$ cat config.mk
export PLATFORM = ihp-sg13g2
export DESIGN_NAME = rx_byte_assembler
export DESIGN_NICKNAME = d
export VERILOG_FILES = /design/src/rtl/rx_byte_assembler.sv
export SDC_FILE = /design/constraint.sdc
export NUM_CORES = 1
export LEC_CHECK = 0
export BUFFER_PORTS_ARGS = -buffer_cell sg13g2_buf_2
export CORE_MARGIN = 20
export CORE_UTILIZATION = 25
export DETAILED_ROUTE_END_ITERATION = 16
export PLACE_DENSITY = 0.41
export SYNTH_ARGS = -nofsm -noshare
export SYNTH_HDL_FRONTEND = slang
export SYNTH_SLANG_ARGS = --single-unit
$ cat constraint.sdc
create_clock -name clk -period 1.45 [get_ports clk]
set_input_delay 0.0725 -clock clk [delete_from_list [all_inputs] [get_ports clk]]
set_output_delay 0.0725 -clock clk [all_outputs]
set_load 0.02 [all_outputs]
$ cat src/rtl/rx_byte_assembler.sv
// Packs per-bit frame_decode events LSB first into bytes, checks ISO/IEC 14443A
// odd parity and emits registered by-byte soc/data/eoc/error events.
module rx_byte_assembler #(
  parameter bit PARITY_EN = 1'b1
) (
  input  logic       clk,
  input  logic       rst,
  input  logic       in_soc,
  input  logic       in_eoc,
  input  logic       in_error,
  input  logic       in_data_valid,
  input  logic       in_data,
  output logic       out_soc,
  output logic       out_eoc,
  output logic       out_error,
  output logic       out_data_valid,
  output logic [7:0] out_data,
  output logic [2:0] out_data_bits
);

  typedef enum logic [1:0] {IDLE, RX, ERR} state_t;

  state_t     state_q, state_d;
  logic [3:0] cnt_q, cnt_d;
  logic [7:0] sr_q, sr_d;
  logic [7:0] byte_w;
  logic       soc_q, soc_d, eoc_q, eoc_d, err_q, err_d, dv_q, dv_d;
  logic [7:0] data_q, data_d;
  logic [2:0] bits_q, bits_d;

  always_comb begin
    state_d = state_q;
    cnt_d   = cnt_q;
    sr_d    = sr_q;
    soc_d   = 1'b0;
    eoc_d   = 1'b0;
    err_d   = 1'b0;
    dv_d    = 1'b0;
    data_d  = 8'h00;
    bits_d  = 3'd0;
    // Bits land at their final position, so a partial byte is already right-aligned
    // with zeros above it.
    byte_w  = sr_q;
    byte_w[cnt_q[2:0]] = in_data;

    if (in_soc) begin
      soc_d   = 1'b1;
      state_d = RX;
      cnt_d   = 4'd0;
      sr_d    = 8'h00;
    end else begin
      case (state_q)
        RX: begin
          if (in_eoc) begin
            eoc_d   = 1'b1;
            state_d = IDLE;
            cnt_d   = 4'd0;
            sr_d    = 8'h00;
            if (in_error || cnt_q == 4'd8) begin
              err_d = 1'b1;
            end else if (cnt_q != 4'd0) begin
              dv_d   = 1'b1;
              data_d = sr_q;
              bits_d = cnt_q[2:0];
            end
          end else if (in_error) begin
            err_d   = 1'b1;
            state_d = ERR;
          end else if (in_data_valid) begin
            if (cnt_q == 4'd8) begin
              cnt_d = 4'd0;
              sr_d  = 8'h00;
              if (in_data == ~^sr_q) begin
                dv_d   = 1'b1;
                data_d = sr_q;
              end else begin
                err_d   = 1'b1;
                state_d = ERR;
              end
            end else if (cnt_q == 4'd7) begin
              if (PARITY_EN) begin
                sr_d  = byte_w;
                cnt_d = 4'd8;
              end else begin
                dv_d   = 1'b1;
                data_d = byte_w;
                sr_d   = 8'h00;
                cnt_d  = 4'd0;
              end
            end else begin
              sr_d  = byte_w;
              cnt_d = cnt_q + 4'd1;
            end
          end
        end
        ERR: begin
          // The error was already reported when ERR was entered.
          if (in_eoc) begin
            eoc_d   = 1'b1;
            state_d = IDLE;
            cnt_d   = 4'd0;
            sr_d    = 8'h00;
          end
        end
        default: state_d = IDLE;
      endcase
    end
  end

  always_ff @(posedge clk or posedge rst) begin
    if (rst) begin
      state_q <= IDLE;
      cnt_q   <= 4'd0;
      sr_q    <= 8'h00;
      soc_q   <= 1'b0;
      eoc_q   <= 1'b0;
      err_q   <= 1'b0;
      dv_q    <= 1'b0;
      data_q  <= 8'h00;
      bits_q  <= 3'd0;
    end else begin
      state_q <= state_d;
      cnt_q   <= cnt_d;
      sr_q    <= sr_d;
      soc_q   <= soc_d;
      eoc_q   <= eoc_d;
      err_q   <= err_d;
      dv_q    <= dv_d;
      data_q  <= data_d;
      bits_q  <= bits_d;
    end
  end

  assign out_soc        = soc_q;
  assign out_eoc        = eoc_q;
  assign out_error      = err_q;
  assign out_data_valid = dv_q;
  assign out_data       = data_q;
  assign out_data_bits  = bits_q;

endmodule
---- After elaboration in Yosys (flattened, before gate mapping) ----
Cells that the tools add are included.
word-level totals
  register bits after elaboration ......... 29
  logic and storage cells ................. 92
operators by class
  add/subtract/negate cells ............... 1
  order comparisons ....................... 2
  equality and inequality tests ........... 11
  mux-type cells .......................... 61
  reductions and logical operators ........ 8
operators by type and width
  operator                                                               count
  8-bit two-way mux                                                      15
  4-bit two-way mux                                                      7
  1-bit two-way mux                                                      22
  8-bit case mux with 2 select lines                                     1
  3-bit two-way mux                                                      5
  5-bit inequality test, second input constant                           3
  2-bit two-way mux                                                      7
  8-bit bitwise mux                                                      1
  4-bit inequality test, second input constant                           2
  4-bit case mux with 2 select lines                                     1
  4-bit AND reduction                                                    2
  8-bit XNOR reduction                                                   1
  4-bit by 1-bit adder with 4-bit output, second input constant          1
  4-bit by 3-bit == test with 1-bit output, second input constant        1
  4-bit == test, second input constant                                   1
  3-bit by 4-bit < comparator with 1-bit output, second input constant   1
  2-bit case mux with 2 select lines                                     1
  4-bit nonzero test                                                     1
  1-bit demux with 3-bit select                                          1
  3-bit by 1-bit >= comparator with 1-bit output, second input constant  1
  3-bit inequality test, second input constant                           1
  3-bit nonzero test                                                     1
  2-bit by 1-bit == test with 1-bit output, second input constant        1
  2-bit == test, second input constant                                   1
  other kinds (4)                                                        4

---- Logic depth before layout (Yosys ltp) ----
Gate-level depths: netlist of run 1.
  word-level depth ........................ 11
  depth in mapped cells ................... 7
  mapped depth without buffers ............ 5

---- Worst setup path after synthesis of run 1 ----
OpenSTA, ideal clock, no wires.
  path type ............................... reg2reg
  from .................................... reg sr_q[6]
  to ...................................... reg data_q[0], in the netlist out_data[0]
  arrival ................................. 0.918 ns
  data required time ...................... 1.317 ns
  setup slack ............................. 0.399 ns
  stages on the path, launching flop included .. 6
  buffers on the path ..................... 0
  clock period less this slack ............ 1.051 ns
  path through ............................ dfrbpq_1 xnor2_1 xnor2_1 xnor2_1 xnor2_1 o21ai_1
on the way
  word-level cells in the longest chain between the ends .. 9
ends and longest elaborated chain
  what                    line  source
  from (decl)             25    logic [7:0] sr_q, sr_d;
  from (signal assigned)  124   sr_q <= sr_d;
  8-bit XNOR reduction    73    if (in_data == ~^sr_q) begin
  1-bit == test           73
  8-bit two-way mux       73
  8-bit two-way mux       70    if (cnt_q == 4'd8) begin
  8-bit two-way mux       69    end else if (in_data_valid) begin
  8-bit two-way mux       66    end else if (in_error) begin
  8-bit two-way mux       54    if (in_eoc) begin
  8-bit two-way mux       52    case (state_q)
  8-bit two-way mux       46    if (in_soc) begin
  via data_d[0]           28    logic [7:0] data_q, data_d;
  to (signal assigned)    129   data_q <= data_d;
  to (decl)               28
The timed path passes the listed nets, and every way through them passes these cells.
A chain may end at the register's enable or synchronous reset.

---- Final worst setup path of run 1 ----
  from .................................... in in_soc
  to ...................................... reg sr_q[7]
on the way
  word-level cells in the longest chain between the ends .. 2
  elaborated cells between the ends (all ways) .. 6
  classes of those cells .................. eq/ne: 3; mux: 1; reduce/logical: 2
ends and longest elaborated chain
  what                                                           line  source
  from (decl)                                                    8     input logic in_soc,
  4-bit inequality test (no line), or another cell as far along  n/a
  4-bit AND reduction (no line)                                  n/a
Parallel ways exist; a longest one is shown, timed or not.

==> results of run 1 <==
==> area by class of cell <==
cell class / instances / area (um^2) / share of cell area [%]
inverters: 5 / 27.22 / 0.8881
clock inverters: 3 / 16.33 / 0.5329
repair buffers: 38 / 323.0 / 10.54
clock buffers: 9 / 130.6 / 4.263
flip-flops and latches: 29 / 1421 / 46.36
multi-input cells: 120 / 1147 / 37.42
==> sequential cells by signal, summed over array words and instances (netlist names) <==
signal          cells
cnt_q               4
out_data            8
out_data_bits       3
out_data_valid      1
out_eoc             1
out_error           1
out_soc             1
sr_q                8
state_q             2
==> cell usage in the layout (no fill, tap or decap), types with 3 or more instances in the layout <==
master     n
o21ai_1   31
dfrbpq_1  29
buf_2     21
nand2_1   16
buf_1     16
nand2b_1  11
nand3_1   11
and2_1    10
buf_4      9
inv_1      8
xnor2_1    7
nor2b_1    6
a21oi_1    6
nor2_1     5
or2_1      3
a221oi_1   3
nor3_1     3
==> layer usage <==
metal / up-vias / track usage [%]
Metal3: 26 / 6.023
Metal5: - / 0
Metal2: 544 / 9.454
Metal4: 0 / 0
Metal1: 663 / -
==> worst max-delay path: stages <==
cell,delay (ns)
dlygate4sd3_1,0.36
buf_2,0.10
or2_1,0.15
nand2b_2,0.19
a21oi_1,0.26
nand3_1,0.21
o21ai_1,0.14
==> repair_timing <==
item	CTS	global route
hold buffers	1	0
endpoints found under the hold margin	1	0
resized for setup	0	0
==> through the flow <==
stage / worst slack [ns] / util [%]
2_1_floorplan: 0.3989 / -
3_3_place_gp: 0.2208 / 28.74
3_5_place_dp: 0.2176 / 28.74
4_1_cts: 0.07880 / 30.36
5_1_grt: 0.003001 / 30.36
6_report: 0.06116 / 30.36
==> path summary, 6_finish.rpt <==
path	start	to	slack [ns]	cells past startpoint
min	in_eoc	out_eoc	0.05	3
max	in_soc	sr_q[7]	0.06	7
max in group asynchronous	rst	out_data_bits[1]	0.96	3
min reg2reg	sr_q[2]	out_data[2]	0.34	2
min in group asynchronous	rst	sr_q[4]	0.20	2
max reg2reg	state_q[0]	sr_q[7]	0.21	5
==> logic make-up (layout without fill, tap and decap cells) <==
group / Yosys count / count (layout) / share of synthesized area, %
buffers and inverters: 12 / 55 / 3.479
AND/OR/NAND/NOR: 70 / 70 / 23.26
XOR/XNOR: 8 / 8 / 4.366
multiplexers: 1 / 1 / 0.7503
AO/OA/AOI/OAI: 41 / 41 / 14.73
flip-flops: 29 / 29 / 53.41
==> power groups by stage <==
stage	sequential [mW]	clock (mW)	combinational, mW
2_1_floorplan	1.12	0	0.0814
3_3_place_gp	1.12	0	0.123
6_report	1.11	0.430	0.123
4_1_cts	1.11	0.448	0.124
3_5_place_dp	1.12	0	0.122
5_1_grt	1.11	0.476	0.137
==> impl_metrics.env, run 1 <==
export IMPL_hold_viol=0
export IMPL_grt_pass1_vias=1244
export IMPL_dp_cells=191
export IMPL_cts_tree="done"
export IMPL_setup_violations=0
export IMPL_post_route_period_util_pct=95.78
export IMPL_max_cap_violations=0
export IMPL_htree_num_levels=3
export IMPL_synth_ff_type="dfrbpq_1"
export IMPL_synth_seq_cells=29
export IMPL_firstDrtPassIters=4
export IMPL_cts_setup_buffers=0
export IMPL_worstPathArrival_ns=1.47
export IMPL_p_total_mw=1.659
export IMPL_pwr_share_comb_pct=7.4
export IMPL_route_metal3_wl_um=2317
export IMPL_switching_share_pct=17.10
export IMPL_p_sw_mw=0.2837
export IMPL_port_buffers=21
export IMPL_taps=0
export IMPL_antenna_left=0
export IMPL_via_per_inst=6.044
export IMPL_die_w_um=143.2
export IMPL_grt_max_degree=9
export IMPL_nFillCells=691
export IMPL_clkPwrFrac_pct=25.9
export IMPL_yosysTopAreaCellShare_pct=53.41
export IMPL_crit_type="input port to register"
export IMPL_p_int_mw=1.375
export IMPL_wl_metal4_um=122
export IMPL_syn_avg_cell_area_um2=16.52
export IMPL_dieHeight_um=143.2
export IMPL_layout_drive_gt1_share_pct=16.18
export IMPL_clk_pin_slew_ns=0.04
export IMPL_rsz0062_at_grt="no"
export IMPL_grt_use_total_pct=3.770
export IMPL_vias=1233
export IMPL_core_area_mm2=0.01010
export IMPL_start_kind="input port"
export IMPL_num_io_pins=22
export IMPL_yosysUniqueCellTypes=24
export IMPL_clock_skew_ns=0.007098
export IMPL_vdd_drop_max_mv=2.829
export IMPL_grt_overflow_total=0
export IMPL_cts_root_buf="buf_4"
export IMPL_gp_congestion=0.4605
export IMPL_maxSlewViolCount=0
export IMPL_cts_sinks=29
export IMPL_grt_first_pass_wirelength_um=8013
export IMPL_setup_tns_ns=0
export IMPL_wl_per_cell_um=25.28
export IMPL_leakagePower_nw=449.3
export IMPL_std_cell_rows=26
export IMPL_hold_path_class="input port to register"
export IMPL_required_ns=1.53
export IMPL_power_density_mw_per_mm2=541.4
export IMPL_synth_area_leaders="dfrbpq_1 (53%), o21ai_1 (11%), nand2_1 (4.4%)"
export IMPL_synth_most_common_cell="o21ai_1"
export IMPL_hpwl_um=4029
export IMPL_cts_buffer_depth=2
export IMPL_fin_area_mm2=0.003065
export IMPL_start_util_pct=26.35
export IMPL_crit_fanout=7
export IMPL_top_layer_used="Metal4"
export IMPL_tightest_slew_ns=0.2678
export IMPL_insertion_delay_ns=0.22
export IMPL_drc=0
export IMPL_area_delta_synth_final_pct=15.21
export IMPL_yosysSeqAreaShare_pct=53.41
export IMPL_synth_warnings=1
export IMPL_clock_fmax_mhz=720.0
export IMPL_hold_slack_ns=0.05479
export IMPL_end_kind="register"
export IMPL_relSlewSlack_pct=89.32
export IMPL_synth_area_mm2=0.002660
export IMPL_metal2_length_um=2718
export IMPL_design_die_area_mm2=0.02049
export IMPL_final_cell_count_no_fill=204
export IMPL_yosysTopAreaCell="dfrbpq_1"
export IMPL_cts_buffers_inserted=9
export IMPL_synth_fp_nets=168
export IMPL_synthTopCellsByCount="o21ai_1 (31), dfrbpq_1 (29), nand2_1 (16), nand2b_1 (11), nand3_1 (11)"
export IMPL_placed_area_mm2=0.002901
export IMPL_drt_iter0_drc=42
export IMPL_status="finished, final reports clean"
export IMPL_min_period_ns=1.389
export IMPL_drv_fanout=0
export IMPL_wl_um=5158
export IMPL_antenna_found_initial=0
export IMPL_layout_nets=210
export IMPL_netlist_instances=161
export IMPL_p_seq_share_pct=66.7
export IMPL_diodes=0
No activity file was read; power rests on OpenSTA's default activity.
==> run 2, diff against run 1 <==
- CTS_CLUSTER_SIZE: not set -> 5
- PLACE_DENSITY: 0.41 -> not set
==> run 2 against run 1 <==
  * Utilization shrank 0.054 points
  * Die area is the same
  * Worst setup slack gained 0.16 ns
  * Critical path depth is the same
  * Clock-buffer cell count is the same
==> impl_metrics.env, run 2 (same netlist as run 1, synthesis figures left out) <==
export IMPL_hold_path_end="out_eoc"
export IMPL_max_cap_violations=0
export IMPL_grt_use_total_pct=3.174
export IMPL_drv_fanout=0
export IMPL_wl_um=4514
export IMPL_crit_type="input port to register"
export IMPL_setup_tns_ns=0
export IMPL_cts_tree="done"
export IMPL_grt_overflow_total=0
export IMPL_tightest_slew_ns=0.2197
export IMPL_route_metal3_wl_um=1868
export IMPL_status="finished, final reports clean"
export IMPL_cp_top_family="simple AND/OR/NAND/NOR gates"
export IMPL_num_io_pins=22
export IMPL_relSlewSlack_pct=91.24
export IMPL_setup_violations=0
export IMPL_start_kind="input port"
export IMPL_layout_nets=209
export IMPL_nFillCells=690
export IMPL_cts_buffers_inserted=9
export IMPL_crit_fanout=7
export IMPL_min_from="in_eoc"
export IMPL_path_cells="dlygate4sd3_1 > buf_2 > or2_1 > nand2b_2 > a21oi_1 > nand3_1 > o21ai_1"
export IMPL_gp_congestion=0.4531
export IMPL_multiInputGateArea_mm2=0.001147
export IMPL_grt_max_degree=9
export IMPL_min_period_ns=1.230
export IMPL_post_route_period_util_pct=84.82
export IMPL_crit_cells=7
export IMPL_layout_common_cells="o21ai_1 (31), dfrbpq_1 (29), buf_2 (22)"
export IMPL_firstDrtPassIters=4
export IMPL_clk_pin_slew_ns=0.04
export IMPL_drt_iter0_drc=31
export IMPL_dp_slack_ns=0.2330
export IMPL_vias=1196
export IMPL_final_cell_count_no_fill=203
export IMPL_hold_depth=3
export IMPL_drc=0
export IMPL_hold_path_class="input port to register"
export IMPL_htree_num_levels=3
export IMPL_area_delta_synth_final_pct=15.01
export IMPL_worstReg2RegStart="cnt_q[1]"
export IMPL_clock_skew_ns=0.003945
export IMPL_grt_pass1_vias=1181
export IMPL_std_cell_rows=26
export IMPL_critical_path_slowest_cell="dlygate4sd3_1"
export IMPL_layout_drive_gt1_share_pct=16.75
export IMPL_wl_metal4_um=120
export IMPL_start_util_pct=26.35
export IMPL_diodes=0
export IMPL_clock_fmax_mhz=813.1
export IMPL_taps=0
export IMPL_hpwl_um=3517
export IMPL_hold_viol=0
export IMPL_insertion_delay_ns=0.22
export IMPL_slowest_delay_ns=0.36
export IMPL_power_density_mw_per_mm2=537.0
export IMPL_end_kind="register"
export IMPL_cts_resized=0
export IMPL_final_common_cell="o21ai_1"
export IMPL_ff2ff_path_depth=6
export IMPL_wl_per_cell_um=22.24
export IMPL_r2r_slack_ns=0.22
export IMPL_dieHeight_um=143.2
export IMPL_path_buf_inv=2
export IMPL_required_ns=1.52
export IMPL_antenna_left=0
export IMPL_cts_sinks=29
export IMPL_rr_endpoint="out_data[5]"
export IMPL_setup_ws_ns=0.2201
export IMPL_cts_root_buf="buf_4"
export IMPL_via_per_inst=5.892
export IMPL_port_buffers=21
export IMPL_rsz0062_at_grt="no"
export IMPL_leakagePower_nw=449.3
export IMPL_cts_buffer_depth=2
export IMPL_grt_first_pass_wirelength_um=6933
export IMPL_core_area_mm2=0.01010
export IMPL_design_die_area_mm2=0.02049
export IMPL_worstPathArrival_ns=1.30
export IMPL_maxSlewViolCount=0
export IMPL_seq_area_mm2=0.001421
export IMPL_antenna_found_initial=0
export IMPL_dp_cells=190
export IMPL_metal2_length_um=2524
export IMPL_die_w_um=143.2
export IMPL_vdd_drop_max_mv=2.671
run 2: cell count changes in the layout (fill, tap and decap cells not counted), sizes merged:
cell / delta
buf: -1
run 2: worst max path at each step:
stage                   from          end  slack [ns]
floorplan            sr_q[6]  out_data[0]        0.40
global placement     sr_q[6]  out_data[6]        0.29
detailed placement  cnt_q[0]  out_data[5]        0.23
CTS                 cnt_q[1]  out_data[5]        0.23
global route          in_soc      sr_q[7]        0.12
finish                in_soc      sr_q[7]        0.22
run 2: stage by stage:
step / total power [mW] / util, % / cell area (um^2) / hold slack [ns]
2_1_floorplan: 1.197 / - / 2660 / 0.1047
3_3_place_gp: 1.235 / 28.68 / 2896 / 0.1971
3_5_place_dp: 1.236 / 28.68 / 2896 / 0.2012
4_1_cts: 1.656 / 30.30 / 3059 / 0.05409
5_1_grt: 1.702 / 30.30 / 3059 / 0.06850
6_report: 1.643 / 30.30 / 3059 / 0.06158
run 2: routing by layer:
metal | up-vias | GRT usage, % | share of wire (%)
Metal5 | - | 0 | 0
Metal4 | 0 | 0 | 2.7
Metal3 | 23 | 4.896 | 41
Metal2 | 520 | 8.185 | 56
Metal1 | 653 | - | -
run 2: power breakdown:
part	switching (mW)	internal, mW	total, mW
registers	0.00885	1.10	1.11
logic	0.0754	0.0452	0.121
clock network	0.184	0.232	0.416
run 2: final cells by class:
cell class	count	share of cell area, %
clock inverters	3	0.5338
clock buffers	9	4.270
repair buffers	37	10.38
flip-flops and latches	29	46.44
inverters	5	0.8897
multi-input cells	120	37.49
run 2: tightest hold or removal path, cell delays in order:
cell	delay, ns
buf_2	0.08
nand2b_1	0.05
a21oi_1	0.04
run 2: repair_timing:
| action | in CTS | in global routing |
|---|---|---|
| hold buffers | 1 | 0 |
| setup buffers | 0 | 0 |
| hold endpoints to repair | 1 | 0 |
==> run 3, diff against run 2 <==
- clock period: 1.45 -> 1.1 ns (I/O delays scaled with it)
==> run 3 against run 2 <==
  * Sequential share of layout area is 3.1 points lower
  * Critical path depth is 2 lower
  * Critical path type is now register to register
  * Combinational power is 57% higher
  * Worst setup slack worse by 0.16 ns
  * Die area stayed put
  * Global-route usage is 0.26 points higher
  * Sequential power is 31% higher
  * Clock power is 33% higher
  * Utilization is 2.3 points higher
  * Cell area is 7.6% higher
  * Via count is 5.9% higher
==> impl_metrics.env, run 3 (same netlist as run 1, synthesis figures left out) <==
export IMPL_area_delta_synth_final_pct=23.74
export IMPL_hold_viol=0
export IMPL_path_buf_inv=0
export IMPL_setup_ws_ns=0.06209
export IMPL_nFillCells=679
export IMPL_critical_path_slowest_cell="mux2_2"
export IMPL_crit_top_cell="xnor2_1"
export IMPL_drt_iter0_drc=62
export IMPL_maxSlewViolCount=0
export IMPL_antenna_found_initial=0
export IMPL_grt_use_total_pct=3.429
export IMPL_hold_depth=3
export IMPL_leakagePower_nw=437.8
export IMPL_post_route_period_util_pct=94.36
export IMPL_rsz0062_at_grt="yes"
export IMPL_design_die_area_mm2=0.02049
export IMPL_die_w_um=143.2
export IMPL_vdd_drop_max_mv=5.921
export IMPL_grt_first_pass_wirelength_um=7416
export IMPL_crit_type="register to register"
export IMPL_fin_area_mm2=0.003291
export IMPL_grt_pass1_vias=1213
export IMPL_port_buffers=21
export IMPL_grt_max_degree=9
export IMPL_crit_cells=5
export IMPL_max_cap_violations=0
export IMPL_tightest_slew_ns=0.2089
export IMPL_dieHeight_um=143.2
export IMPL_required_ns=1.18
export IMPL_htree_num_levels=3
export IMPL_core_area_mm2=0.01010
export IMPL_taps=0
export IMPL_layout_nets=230
export IMPL_cts_buffer_depth=2
export IMPL_grt_overflow_total=0
export IMPL_layout_common_cells="o21ai_1 (31), buf_2 (27), buf_1 (27)"
export IMPL_wl_um=4910
export IMPL_final_common_cell="o21ai_1"
export IMPL_cts_buffers_inserted=9
export IMPL_layout_drive_gt1_share_pct=22.77
export IMPL_cts_sinks=29
export IMPL_start_util_pct=26.35
export IMPL_path_cells="xnor2_1 > xnor2_1 > xnor2_1 > mux2_2 > a221oi_1"
export IMPL_clock_skew_ns=0.006142
export IMPL_firstDrtPassIters=4
export IMPL_drc=0
export IMPL_std_cell_rows=26
export IMPL_slowest_delay_ns=0.23
export IMPL_gp_congestion=0.4531
export IMPL_cp_top_family="XOR/XNOR gates"
export IMPL_via_per_inst=5.652
export IMPL_wl_per_cell_um=21.92
export IMPL_clk_pin_slew_ns=0.04
export IMPL_placed_area_mm2=0.003032
export IMPL_start_kind="register"
export IMPL_worstPathArrival_ns=1.12
export IMPL_relSlewSlack_pct=91.67
export IMPL_crit_fanout=3
export IMPL_num_io_pins=22
export IMPL_cts_tree="done"
export IMPL_cts_root_buf="buf_4"
export IMPL_hpwl_um=3699
export IMPL_ff2ff_path_depth=5
export IMPL_min_period_ns=1.038
export IMPL_clock_fmax_mhz=963.5
export IMPL_antenna_left=0
export IMPL_diodes=0
export IMPL_dp_slack_ns=0.06255
export IMPL_insertion_delay_ns=0.22
export IMPL_hold_path_class="input port to register"
export IMPL_setup_violations=0
export IMPL_status="finished, final reports clean"
export IMPL_end_kind="register"
export IMPL_vias=1266
export IMPL_drv_fanout=0
export IMPL_power_density_mw_per_mm2=667.6
run 3: cell types whose count changed in the layout (fill, tap and decap cells not counted), sizes merged:
cell and change:
buf +21
run 3: per-layer routing:
metal | GRT usage, % | vias to the layer above | wire, um
Metal1 | - | 697 | -
Metal3 | 5.231 | 22 | 2025
Metal2 | 8.923 | 547 | 2767
Metal5 | 0 | - | 0
Metal4 | 0 | 0 | 117
run 3: timing repair:
item,CTS,global route
setup buffers,0,6
gates resized for setup,0,10
endpoints found under the setup margin,0,18
hold buffers,1,0
hold endpoints to repair,1,0
run 3: final cells by class:
cell class	count	area, um^2	area share, %
sequential	29	1428	43.38
multi-input combinational	120	1170	35.56
timing repair buffer	58	518.9	15.77
clock buffer	9	130.6	3.969
inverter	5	27.22	0.8269
clock inverter	3	16.33	0.4961
run 3: worst reg2reg max path: cells and delay by family, from the launching register on:
kind | cells | stage delay (ns)
flip-flops | 1 | 0.19
AO/OA/AOI/OAI | 1 | 0.13
XOR/XNOR | 3 | 0.35
multiplexers | 1 | 0.23
run 3: power breakdown:
group | internal (mW) | switching, mW
sequential | 1.45 | 0.00727
clock | 0.306 | 0.247
combinational | 0.0781 | 0.111
run 3: path summary, 6_finish.rpt:
path	from	to	slack, ns
max in group asynchronous	rst	cnt_q[1]	0.69
worst max-delay path	sr_q[4]	state_q[1]	0.06
worst min register to register	sr_q[2]	sr_q[2]	0.33
worst max register to register	sr_q[4]	state_q[1]	0.06
min in group asynchronous	rst	out_data[7]	0.13
worst min-delay path	in_eoc	out_eoc	0.03
run 3: per-stage QoR:
stage / std cells / power (mW) / TNS, ns / hold WS (ns) / utilization, %
floorplan: 161 / 1.578 / 0 / 0.08723 / -
global placement: 205 / 1.642 / 0 / 0.1840 / 30.03
detailed placement: 205 / 1.644 / 0 / 0.1827 / 30.03
CTS: 218 / 2.209 / 0 / 0.02119 / 31.65
global route: 224 / 2.290 / -0.03954 / 0.01904 / 32.60
finish: 224 / 2.197 / 0 / 0.03488 / 32.60
